$ cat src/rtl/uart_tx_fifo.sv
// Byte-FIFO-fed 8N1 UART transmitter: queued bytes go out LSB first,
// back-to-back with no idle gap while the FIFO holds data.
module uart_tx_fifo #(
    parameter int unsigned CLKS_PER_BIT = 868,
    parameter int unsigned FIFO_DEPTH   = 16,
    parameter int unsigned CW           = $clog2(FIFO_DEPTH) + 1
) (
    input  logic          clk,
    input  logic          reset,
    input  logic          wr_en,
    input  logic [7:0]    wr_data,
    output logic          full,
    output logic          empty,
    output logic [CW-1:0] count,
    output logic          busy,
    output logic          tx
);

    localparam int unsigned AW = (FIFO_DEPTH > 1) ? $clog2(FIFO_DEPTH) : 1;
    localparam int unsigned BW = (CLKS_PER_BIT > 1) ? $clog2(CLKS_PER_BIT) : 1;
    localparam logic [BW-1:0] BAUD_LAST = BW'(CLKS_PER_BIT - 1);
    localparam logic [CW-1:0] DEPTH_CNT = CW'(FIFO_DEPTH);

    typedef enum logic [1:0] {IDLE, START, DATA, STOP} state_t;

    state_t          state;
    logic [BW-1:0]   baud;
    logic [2:0]      bit_idx;
    logic [7:0]      shift;
    logic            avail;
    logic [7:0]      mem [FIFO_DEPTH];
    logic [AW-1:0]   wr_ptr;
    logic [AW-1:0]   rd_ptr;

    logic            bit_end_c;
    logic            pop_c;
    logic            push_c;
    logic [CW-1:0]   count_next_c;

    // IDLE acts on a one-cycle-delayed view of empty; STOP chains on the live flag
    assign bit_end_c    = (baud == BAUD_LAST);
    assign pop_c        = !empty && (((state == IDLE) && avail) ||
                                     ((state == STOP) && bit_end_c));
    assign push_c       = wr_en && (!full || pop_c);
    assign count_next_c = count + CW'(push_c) - CW'(pop_c);

    // FIFO bookkeeping; flags reflect the post-edge contents
    always_ff @(posedge clk or negedge reset) begin
        if (!reset) begin
            wr_ptr <= '0;
            rd_ptr <= '0;
            count  <= '0;
            empty  <= 1'b1;
            full   <= 1'b0;
        end else begin
            if (push_c) wr_ptr <= wr_ptr + AW'(1);
            if (pop_c)  rd_ptr <= rd_ptr + AW'(1);
            count <= count_next_c;
            empty <= (count_next_c == '0);
            full  <= (count_next_c == DEPTH_CNT);
        end
    end

    always_ff @(posedge clk) begin
        if (push_c) mem[wr_ptr] <= wr_data;
    end

    // Frame sequencer; tx and busy come straight from flops
    always_ff @(posedge clk or negedge reset) begin
        if (!reset) begin
            state   <= IDLE;
            tx      <= 1'b1;
            busy    <= 1'b0;
            baud    <= '0;
            bit_idx <= '0;
            shift   <= '0;
            avail   <= 1'b0;
        end else begin
            avail <= !empty;
            case (state)
                IDLE: begin
                    if (pop_c) begin
                        state <= START;
                        tx    <= 1'b0;
                        busy  <= 1'b1;
                        baud  <= '0;
                        shift <= mem[rd_ptr];
                    end
                end
                START: begin
                    if (bit_end_c) begin
                        state   <= DATA;
                        baud    <= '0;
                        bit_idx <= '0;
                        tx      <= shift[0];
                    end else begin
                        baud <= baud + BW'(1);
                    end
                end
                DATA: begin
                    if (bit_end_c) begin
                        baud <= '0;
                        if (bit_idx == 3'd7) begin
                            state <= STOP;
                            tx    <= 1'b1;
                        end else begin
                            bit_idx <= bit_idx + 3'd1;
                            shift   <= {1'b0, shift[7:1]};
                            tx      <= shift[1];
                        end
                    end else begin
                        baud <= baud + BW'(1);
                    end
                end
                STOP: begin
                    if (bit_end_c) begin
                        baud <= '0;
                        if (pop_c) begin
                            state <= START;
                            tx    <= 1'b0;
                            shift <= mem[rd_ptr];
                        end else begin
                            state <= IDLE;
                            busy  <= 1'b0;
                        end
                    end else begin
                        baud <= baud + BW'(1);
                    end
                end
                default: begin
                    state <= IDLE;
                    tx    <= 1'b1;
                    busy  <= 1'b0;
                end
            endcase
        end
    end

endmodule

$ cat config.mk
export PLATFORM = ihp-sg13g2
export DESIGN_NAME = uart_tx_fifo
export DESIGN_NICKNAME = d
export VERILOG_FILES = /design/src/rtl/uart_tx_fifo.sv
export SDC_FILE = /design/constraint.sdc
export NUM_CORES = 1
export LEC_CHECK = 0
export BUFFER_PORTS_ARGS = -buffer_cell sg13g2_buf_1
export CAP_MARGIN = 5
export CORE_UTILIZATION = 45
export CTS_BUF_LIST = sg13g2_buf_2
export CTS_CLUSTER_DIAMETER = 200
export DETAILED_ROUTE_END_ITERATION = 10
export PLACE_DENSITY = 0.63
export SLEW_MARGIN = 10
export SYNTH_ARGS = -nofsm -noshare
export SYNTH_HDL_FRONTEND = slang
export SYNTH_SLANG_ARGS = --single-unit
export TNS_END_PERCENT = 1
$ cat constraint.sdc
create_clock -name clk -period 3.26 [get_ports clk]
set_clock_uncertainty 0.2 [all_clocks]
set_input_delay 0.163 -clock clk [delete_from_list [all_inputs] [get_ports clk]]
set_output_delay 0.163 -clock clk [all_outputs]
set_load 0.02 [all_outputs]
==> summary.txt, run 1 <==
Outcome
  – Status: finished with violations
  – Violated checks: max-fanout violations

Clock tree
  – Number of cells upsized or downsized after cts: 0
  – Sink Count: 169
  – Clock-pin slew on the worst setup and hold paths: 0.07 ns
  – Max Buffers Root-to-Sink: 3
  – CTS Buf Count: 49
  – Post-CTS Hold Buffers: 10
  – H-Tree Depth: 5
  – Clk Latency, worst-skew pair: 0.44 ns
  – Clock root cell: buf_2
  – Setup bufs post-CTS: 0
  – CTS tree: done

Synth
  – Synthesized cell area: 0.01509 sq mm
  – Most used DFF post-synth: dfrbpq_1
  – Syn Area/Cell: 23.70 sq um
  – Cells after synthesis: 637
  – Count of cell types in the netlist: 35
  – Post-synthesis sequential area ratio: 0.5485
  – Synth Register Bits: 169
  – Ys Warns: 1

Worst setup path
  – CP Data Required Time: 3.38 ns
  – Reg-to-reg startpoint: baud[1]
  – Largest fanout on the critical path: 8
  – Crit Path Class: reg2reg
  – R2R cell count: 6
  – Critical path destination: mem[11][7]
  – Critical Path Start: baud[1]
  – Setup slack, reg-to-reg: 0.82 ns
  – CP arrival: 2.56 ns
  – Startpoint types: flip-flop
  – RR Endpoint: mem[11][7]
  – Worst setup EP type: flip-flop

Min path
  – WHS Path Cells: 0
  – Worst hold path class: reg2reg

Cells and area
  – Nets: 835
  – Post-Layout Cell Count: 831
  – FF+latch area: 0.008279 sq mm
  – ANT cells: 0
  – Area Growth Syn to Fin: 8.955%
  – Filler cell count: 1843
  – Multi-input gate area: 0.006009 sq mm
  – Share of cells above drive strength 1: 0.07100

STA
  – Final period util: 0.7473
  – Least-Margin Pin Slew: 0.7809 ns
  – Hold Fails Final Rpt: 0
  – Setup tns final: 0 ns
  – Period minus WS final: 2.436 ns
  – Setup-failing EPs final: 0
  – RSZ-0062 raised after global routing: false
  – Rel. slew slack: 0.6885
  – Pins Over Slew Limit: 0
  – Max-fanout violation count: 1
  – Fmax: 410.5 MHz

Floorplanning
  – N_taps: 0
  – Initial core utilization: 0.4549
  – Full die area: 0.04759 sq mm
  – Die Ht: 218.1 microns
  – Rows: 48
  – CORE AREA: 0.03318 sq mm
  – I/O Pins: 20
  – Die width: 218.1 microns

Power
  – PD cells: 448.7 mW/mm^2
  – Leak: 1127 nW
  – Pwr Total: 7.379 mW
  – Peak VDD IR: 3.567 mV

Detailed routing
  – Post-Route WL: 26090 microns
  – ANT nets after route: 0
  – Drt first-iter violations: 245
  – Drt pass-1 iters: 4
  – Via count: 5307
  – Drt wl/cell: 31.39 microns
  – Via/cell ratio: 6.386
  – DRC viols: 0

Placement
  – Number of instances in the placed design: 763
  – IO Port Bufs: 19
  – Gpl congestion: 0.4487
  – HPWL after DPL: 18830 microns

Global route
  – Largest net degree at the start of global routing: 17
  – Gr ovfl total: 0
  – First-pass GRT wire length: 40220 microns
  – Initial antenna violation count: 0
  – Vias in the first global route: 5609
  – Total GRT Usage: 0.07363

Job
  – Max-cap violations: 0
-- synth_stat cells, drive strengths merged (5+ instances only) --
master    n  share of area
nor2     26          0.013
o21ai    36          0.022
nand2    14         0.0067
nor4     12          0.012
inv      17         0.0061
mux2    150           0.18
a21o      5         0.0042
buf      67          0.047
a22oi    12         0.0086
xnor2    11          0.011
or4       7         0.0067
dfrbpq  169           0.55
a21oi     9         0.0054
nand2b    5         0.0030
nand3    14         0.0084
and2      6         0.0036
nor3     15         0.0090
mux4     32          0.081
a221oi    6         0.0058
-- per-stage QoR --
| step | utilization | hold slack, ns | cell area, sq um | worst slack [ns] |
|---|---|---|---|---|
| detailed placement | 0.4758 | 0.05398 | 15790 | 0.8134 |
| global route | 0.4956 | 0.06594 | 16450 | 0.6390 |
| floorplan | - | 0.03021 | 16020 | 1.675 |
| CTS | 0.4956 | 0.07451 | 16450 | 0.7999 |
| finish | 0.4956 | 0.07492 | 16450 | 0.8239 |
| global placement | 0.4758 | 0.04801 | 15790 | 0.8801 |
-- power breakdown --
group | switching [mW] | internal, mW | total [mW]
Combinational | 0.913 | 1.26 | 2.17
Clock | 0.489 | 0.305 | 0.795
Sequential | 0.373 | 4.04 | 4.41
-- layout by cell type (no fill, tap or decap), drive strengths merged --
cell         instances
a21o                 5
inv                 26
or2                  3
nand2b               5
nor2b                4
nand4                3
mux4                32
and3                 3
a221oi               6
buf                115
nand2               14
dfrbpq             169
nor3                15
nor2                26
a22oi               12
mux2               150
tiehi              128
o21ai               36
or4                  7
a21oi                9
and4                 3
nand3b               3
xor2                 1
nand3               14
nor4                12
and2                 6
or3                  3
dlygate4sd3         10
xnor2               11
-- worst max-delay path: stages (launching register included) --
cell      delay [ns]
dfrbpq_1        0.24
and2_1          0.18
and3_2          0.23
a221oi_1        0.28
buf_1           0.24
nor4_2          0.65
mux2_1          0.29
-- logic make-up (layout without fill, tap and decap cells) --
kind of cell / after synthesis / in the layout / share of synthesized area
muxes: 182 / 182 / 0.2611
DFF: 169 / 169 / 0.5485
and+or+nand+nor: 121 / 121 / 0.07982
buffers and inverters: 84 / 151 / 0.05289
AOI/OAI and AO/OA: 68 / 68 / 0.04565
xor gates and xnor gates: 12 / 12 / 0.01154
other: 1 / 128 / 0.0004808
-- metal layers --
metal   wire length [microns]  vias up  GRT usage
Metal1                      -     2720          -
Metal2                  13530     2489     0.1767
Metal3                  12070       95     0.1228
Metal4                    436        3  0.0003696
Metal5                     54        -          0
-- flip-flops by register name (all words and copies together), names as in the netlist --
name and cells:
full 1, avail 1, wr_ptr 4, empty 1, shift 8, rd_ptr 4, bit_idx 3, baud 10
busy 1, tx 1, state 2, mem 128, count 5
-- how the worst min path moves through the flow --
stage                     from   endpoint
CTS                      empty      avail
finish                   empty      avail
detailed placement       empty      avail
floorplan                empty      avail
global placement         empty      avail
global route        wr_data[4]  mem[2][4]
-- layout make-up --
cell class / count / share of cell area
sequential: 169 / 0.5034
multi-input combinational: 383 / 0.3654
tie: 128 / 0.05649
timing repair buffer: 76 / 0.03906
clock buffer: 49 / 0.02703
inverter: 17 / 0.005627
clock inverter: 9 / 0.002979
(Power assumes the default switching activity.)
==> run 2, diff against run 1 <==
--- a/config.mk
+++ b/config.mk
@@ -11,7 +11,7 @@
 export CTS_BUF_LIST = sg13g2_buf_2
 export CTS_CLUSTER_DIAMETER = 200
 export DETAILED_ROUTE_END_ITERATION = 10
-export PLACE_DENSITY = 0.63
+export PLACE_DENSITY = 0.65
 export SLEW_MARGIN = 10
 export SYNTH_ARGS = -nofsm -noshare
 export SYNTH_HDL_FRONTEND = slang
==> constraint.sdc (replaced) <==
create_clock -name clk -period 2 [get_ports clk]
set_clock_uncertainty 0.2 [all_clocks]
set_input_delay 0.1 -clock clk [delete_from_list [all_inputs] [get_ports clk]]
set_output_delay 0.1 -clock clk [all_outputs]
set_load 0.02 [all_outputs]
==> run 2 against run 1 <==
  * The flow still finishes with violations (max-fanout violations)
  * Fmax is 28% higher
  * Cell count is 3.9% higher
  * Wire length hardly changed
  * Sequential cell count stayed put
  * Largest power group unchanged
==> summary.txt, run 2 (synthesized netlist as in run 1, its figures left out) <==
Outcome
  – Status: finished with violations (unchanged)
  – Violated checks: max-fanout violations (unchanged)

Global route
  – Gr ovfl total: 0 (unchanged)
  – Largest net degree at the start of global routing: 17 (unchanged)
  – Vias in the first global route: 5788 (was 5609)
  – Initial antenna violation count: 0 (unchanged)
  – Total GRT Usage: 0.07432 (was 0.07363)
  – First-pass GRT wire length: 40490 microns (was 40220 microns)

Power
  – PD cells: 719.1 mW/mm^2 (was 448.7 mW/mm^2)
  – Leak: 1113 nW (was 1127 nW)
  – Peak VDD IR: 6.377 mV (was 3.567 mV)

Detailed routing
  – Via count: 5397 (was 5307)
  – Via/cell ratio: 6.254 (was 6.386)
  – Drt first-iter violations: 253 (was 245)
  – Drt wl/cell: 30.23 microns (was 31.39 microns)
  – Post-Route WL: 26090 microns (about the same)
  – Drt pass-1 iters: 4 (unchanged)
  – ANT nets after route: 0 (unchanged)
  – DRC viols: 0 (unchanged)

STA
  – Hold Fails Final Rpt: 0 (unchanged)
  – Pins Over Slew Limit: 0 (unchanged)
  – Max-fanout violation count: 1 (unchanged)
  – Final hold slack: 0.07078 ns (was 0.07492 ns)
  – Least-Margin Pin Slew: 0.3607 ns (was 0.7809 ns)
  – Rel. slew slack: 0.8561 (was 0.6885)
  – Fmax: 525.0 MHz (was 410.5 MHz)
  – Period minus WS final: 1.905 ns (was 2.436 ns)
  – Final period util: 0.9524 (was 0.7473)
  – RSZ-0062 raised after global routing: false (unchanged)
  – Setup-failing EPs final: 0 (unchanged)
  – Setup tns final: 0 ns (unchanged)

Placement
  – HPWL after DPL: 18750 microns (was 18830 microns)
  – IO Port Bufs: 19 (unchanged)
  – Gpl congestion: 0.4467 (was 0.4487)

Worst setup path
  – CP arrival: 2.03 ns (was 2.56 ns)
  – Largest fanout on the critical path: 7 (was 8)
  – R2R cell count: 8 (was 6)
  – Reg-to-reg startpoint: state[1] (was baud[1])
  – CP Data Required Time: 2.12 ns (was 3.38 ns)
  – Critical path destination: mem[15][0] (was mem[11][7])
  – Crit Path Class: reg2reg (unchanged)
  – Setup slack, reg-to-reg: 0.1 ns (was 0.82 ns)
  – Startpoint types: flip-flop (unchanged)
  – Worst setup EP type: flip-flop (unchanged)
  – Critical Path Start: state[1] (was baud[1])
  – RR Endpoint: mem[15][0] (was mem[11][7])

Cells and area
  – Max reg flops: 128 (unchanged)
  – Area Growth Syn to Fin: 11.43% (was 8.955%)
  – Filler cell count: 1807 (was 1843)
  – Share of cells above drive strength 1: 0.09502 (was 0.07100)
  – Most frequent cells in the layout: dfrbpq_1 (169), mux2_1 (150), tiehi (128) (unchanged)
  – Nets: 867 (was 835)
  – Commonest non-fill, non-tap cell in the layout: dfrbpq_1 (unchanged)
  – Biggest regs: mem: 128 flops, baud: 10 flops, shift: 8 flops (unchanged)
  – Reg with most FFs: mem (unchanged)
  – ANT cells: 0 (unchanged)

Min path
  – Worst hold path class: reg2reg (unchanged)
  – Worst hold start: empty (unchanged)

Clock tree
  – Max Buffers Root-to-Sink: 3 (unchanged)
  – Sink Count: 169 (unchanged)
  – Clock root cell: buf_2 (unchanged)
  – Clk Latency, worst-skew pair: 0.45 ns (was 0.44 ns)
  – Clock-pin slew on the worst setup and hold paths: 0.07 ns (about the same)
  – CTS tree: done (unchanged)
  – CTS Buf Count: 49 (unchanged)
  – H-Tree Depth: 5 (unchanged)

Floorplanning
  – Die width: 218.1 microns (unchanged)
  – N_taps: 0 (unchanged)
  – CORE AREA: 0.03318 sq mm (unchanged)
  – Initial core utilization: 0.4549 (unchanged)
  – Die Ht: 218.1 microns (unchanged)
  – Full die area: 0.04759 sq mm (unchanged)
  – Rows: 48 (unchanged)
  – I/O Pins: 20 (unchanged)

Job
  – Max-cap violations: 0 (unchanged)
[run 2: changes by cell type in the layout (fill, tap and decap cells not counted), sizes merged]
cell,delta
dlygate4sd3,+5
buf,+27
[run 2: worst min path at each step]
stage	cells past startpoint	to
finish	0	avail
global route	3	mem[0][6]
CTS	3	mem[0][2]
detailed placement	0	avail
global placement	0	avail
floorplan	0	avail
[run 2: worst max-delay path, stage by stage (launching register included)]
cell	delay, ns
dfrbpq_1	0.24
and3_1	0.17
and3_2	0.16
a221oi_1	0.14
buf_1	0.12
buf_1	0.11
nor3_1	0.20
buf_2	0.23
mux2_1	0.19
[run 2: metal layers]
metal | track usage | routed length [microns] | up-vias
Metal5 | 0 | 30 | -
Metal4 | 0.001386 | 679 | 2
Metal3 | 0.1178 | 11580 | 103
Metal2 | 0.1853 | 13790 | 2506
Metal1 | - | - | 2786
[run 2: power breakdown]
part | switching [mW] | internal, mW
registers | 0.641 | 6.58
clock network | 0.795 | 0.498
logic | 1.48 | 2.10
total | 2.91 | 9.18
[run 2: stage by stage]
step                      power (mW)  utilization  std cells  area [sq um]  setup slack (ns)
after global placement         10.73       0.4844        789         16070            0.1886
final                          12.09       0.5069        863         16820           0.09516
after floorplan                9.968            -        764         16020            0.4154
after detailed placement       10.86       0.4844        789         16070            0.1207
after CTS                      12.14       0.5057        860         16780           0.09846
after global routing           12.67       0.5069        863         16820          0.004077
[run 2: final cells by class]
cell class / instances / area (sq um) / area share
inverters: 17 / 92.53 / 0.005502
multi-input cells: 383 / 6009 / 0.3573
repair buffers: 108 / 1016 / 0.06041
tie cells: 128 / 929.0 / 0.05523
clock buffers: 49 / 444.5 / 0.02643
clock inverters: 9 / 48.99 / 0.002913
flip-flops and latches: 169 / 8279 / 0.4922
[run 2: repair_timing]
| action | 4_1_cts | 5_1_grt |
|---|---|---|
| setup buffers | 0 | 1 |
| gates resized for setup | 0 | 0 |
| setup endpoints to repair | 0 | 5 |
| hold buffers | 13 | 2 |
| endpoints found under the hold margin | 123 | 4 |
==> run 3, diff against run 2 <==
--- a/config.mk
+++ b/config.mk
@@ -7,6 +7,7 @@
 export LEC_CHECK = 0
 export BUFFER_PORTS_ARGS = -buffer_cell sg13g2_buf_1
 export CAP_MARGIN = 5
+export CORE_ASPECT_RATIO = 0.9
 export CORE_UTILIZATION = 45
 export CTS_BUF_LIST = sg13g2_buf_2
 export CTS_CLUSTER_DIAMETER = 200
==> run 3 against run 2 <==
  * Via count fell by 2.3%
  * Clock power hardly changed
  * Setup slack better by 0.0052 ns
  * Non-clock buffer count is 10 lower
  * Register-to-register slack about the same
  * Sequential share of layout area increased by 0.44 points
  * Critical path depth is 1 lower
  * Die area about the same
  * Critical path type unchanged
  * Critical endpoint is now mem[14][2]
  * The run still ends with max-fanout violations unresolved
  * Power barely moved
  * First-iteration DRC count is 23% higher
  * Highest routed layer unchanged
==> summary.txt, run 3 (synthesized netlist as in run 1, its figures left out) <==
Clock tree
  – Setup bufs post-CTS: 0 (unchanged)
  – Max Buffers Root-to-Sink: 3 (unchanged)
  – CTS Buf Count: 49 (unchanged)
  – Clock-pin slew on the worst setup and hold paths: 0.07 ns (about the same)
  – CTS tree: done (unchanged)
  – H-Tree Depth: 5 (unchanged)
  – Sink Count: 169 (unchanged)
  – Number of cells upsized or downsized after cts: 0 (unchanged)
  – Clk Latency, worst-skew pair: 0.45 ns (about the same)
  – Post-CTS Hold Buffers: 10 (was 13)
  – Clock root cell: buf_2 (unchanged)

Worst setup path
  – CP arrival: 2.01 ns (was 2.03 ns)
  – Largest fanout on the critical path: 8 (was 7)
  – Most frequent cell on the critical path: buf_2 (was buf_1)
  – RR Endpoint: mem[14][2] (was mem[15][0])
  – Crit Path Class: reg2reg (unchanged)
  – CP Data Required Time: 2.11 ns (was 2.12 ns)
  – Worst setup EP type: flip-flop (unchanged)
  – R2R cell count: 7 (was 8)
  – Crit path max-delay cell type: a221oi_1 (was dfrbpq_1)
  – Startpoint types: flip-flop (unchanged)
  – Max incr delay on CP: 0.35 ns (was 0.24 ns)
  – Reg-to-reg startpoint: baud[8] (was state[1])
  – Worst path cell trace: and2_1 -> and3_2 -> a221oi_1 -> buf_2 -> or4_1 -> buf_2 -> mux2_1 (was and3_1 -> and3_2 -> a221oi_1 -> buf_1 -> buf_1 -> nor3_1 -> buf_2 -> mux2_1)
  – Setup slack, reg-to-reg: 0.10 ns (was 0.1 ns)

Detailed routing
  – Drt wl/cell: 30.28 microns (was 30.23 microns)
  – Drt pass-1 iters: 6 (was 4)
  – Via/cell ratio: 6.181 (was 6.254)
  – ANT nets after route: 0 (unchanged)
  – Post-Route WL: 25830 microns (was 26090 microns)
  – DRC viols: 0 (unchanged)
  – Via count: 5272 (was 5397)
  – Drt first-iter violations: 311 (was 253)

Global route
  – Initial antenna violation count: 0 (unchanged)
  – Total GRT Usage: 0.07484 (was 0.07432)
  – First-pass GRT wire length: 40590 microns (was 40490 microns)
  – Vias in the first global route: 5756 (was 5788)
  – Gr ovfl total: 0 (unchanged)
  – Largest net degree at the start of global routing: 17 (unchanged)

Outcome
  – Violated checks: max-fanout violations (unchanged)
  – Status: finished with violations (unchanged)

Cells and area
  – Most frequent cells in the layout: dfrbpq_1 (169), mux2_1 (150), tiehi (128) (unchanged)
  – Nets: 857 (was 867)
  – Commonest non-fill, non-tap cell in the layout: dfrbpq_1 (unchanged)
  – Area Growth Syn to Fin: 10.43% (was 11.43%)
  – Filler cell count: 1761 (was 1807)
  – Reg with most FFs: mem (unchanged)
  – Max reg flops: 128 (unchanged)
  – ANT cells: 0 (unchanged)
  – Share of cells above drive strength 1: 0.09730 (was 0.09502)
  – Biggest regs: mem: 128 flops, baud: 10 flops, shift: 8 flops (unchanged)

Min path
  – Worst hold start: wr_data[6] (was empty)
  – WHS Path Cells: 3 (was 0)
  – Worst hold path class: in2reg (was reg2reg)
  – Hold endpoint: mem[0][6] (was avail)

Floorplanning
  – N_taps: 0 (unchanged)
  – CORE AREA: 0.03274 sq mm (was 0.03318 sq mm)
  – I/O Pins: 20 (unchanged)
  – Die width: 228.1 microns (was 218.1 microns)
  – Initial core utilization: 0.4610 (was 0.4549)
  – Rows: 45 (was 48)
  – Die Ht: 208.7 microns (was 218.1 microns)
  – Full die area: 0.04760 sq mm (was 0.04759 sq mm)

Job
  – Max-cap violations: 0 (unchanged)

STA
  – Rel. slew slack: 0.8488 (was 0.8561)
  – Setup ws final: 0.1003 ns (was 0.09516 ns)
  – Final period util: 0.9498 (was 0.9524)
  – Setup tns final: 0 ns (unchanged)
  – Least-Margin Pin Slew: 0.3792 ns (was 0.3607 ns)
  – Fmax: 526.4 MHz (was 525.0 MHz)
  – Hold Fails Final Rpt: 0 (unchanged)
  – Setup-failing EPs final: 0 (unchanged)
  – Max-fanout violation count: 1 (unchanged)
  – Period minus WS final: 1.900 ns (was 1.905 ns)
  – Pins Over Slew Limit: 0 (unchanged)
  – RSZ-0062 raised after global routing: false (unchanged)
  – Final hold slack: 0.07056 ns (was 0.07078 ns)

Power
  – Peak VDD IR: 14.56 mV (was 6.377 mV)
  – Leak: 1097 nW (was 1113 nW)
  – PD cells: 725.7 mW/mm^2 (was 719.1 mW/mm^2)

Placement
  – Gpl congestion: 0.4432 (was 0.4467)
  – Setup WS pre-CTS: 0.1212 ns (was 0.1207 ns)
  – HPWL after DPL: 18480 microns (was 18750 microns)
  – IO Port Bufs: 19 (unchanged)
==> run 3: layer usage <==
layer   routed length, microns  track usage  part of all wire
Metal2                   13270       0.1747              0.51
Metal3                   12280       0.1284              0.48
Metal4                     278    0.0008418             0.011
Metal5                       2            0          0.000077
==> run 3: area by class of cell <==
class	count	area, sq um	share of cell area
multi-input cells	383	6009	0.3605
repair buffers	98	865.5	0.05192
tie cells	128	929.0	0.05573
clock buffers	49	444.5	0.02667
clock inverters	9	48.99	0.002939
inverters	17	92.53	0.005551
flip-flops and latches	169	8279	0.4967
==> run 3: worst max-delay path, delay by kind of cell, from the launching register on <==
| family | cells | cell delay, ns |
|---|---|---|
| mux | 1 | 0.20 |
| buf+inv | 2 | 0.41 |
| compound gates | 1 | 0.35 |
| simple gates | 3 | 0.39 |
| flops | 1 | 0.22 |
==> run 3: worst max path at each step <==
stage / cells past startpoint / start / endpoint
global placement: 7 / baud[6] / mem[10][5]
CTS: 7 / baud[8] / mem[14][2]
floorplan: 9 / baud[0] / mem[11][0]
detailed placement: 7 / baud[8] / mem[11][7]
finish: 7 / baud[8] / mem[14][2]
global route: 7 / baud[8] / mem[14][2]
==> run 3: metrics by stage <==
stage	utilization	power (mW)	std cells	instance area, sq um
global placement	0.4891	10.75	785	16010
global route	0.5091	12.69	853	16670
CTS	0.5091	12.13	853	16670
floorplan	-	9.968	764	16020
finish	0.5091	12.10	853	16670
detailed placement	0.4891	10.86	785	16010
==> run 3: power breakdown <==
group          internal, mW  total (mW)  switching, mW
combinational          2.10        3.61           1.51
clock                 0.498        1.30          0.803
sequential             6.58        7.19          0.605
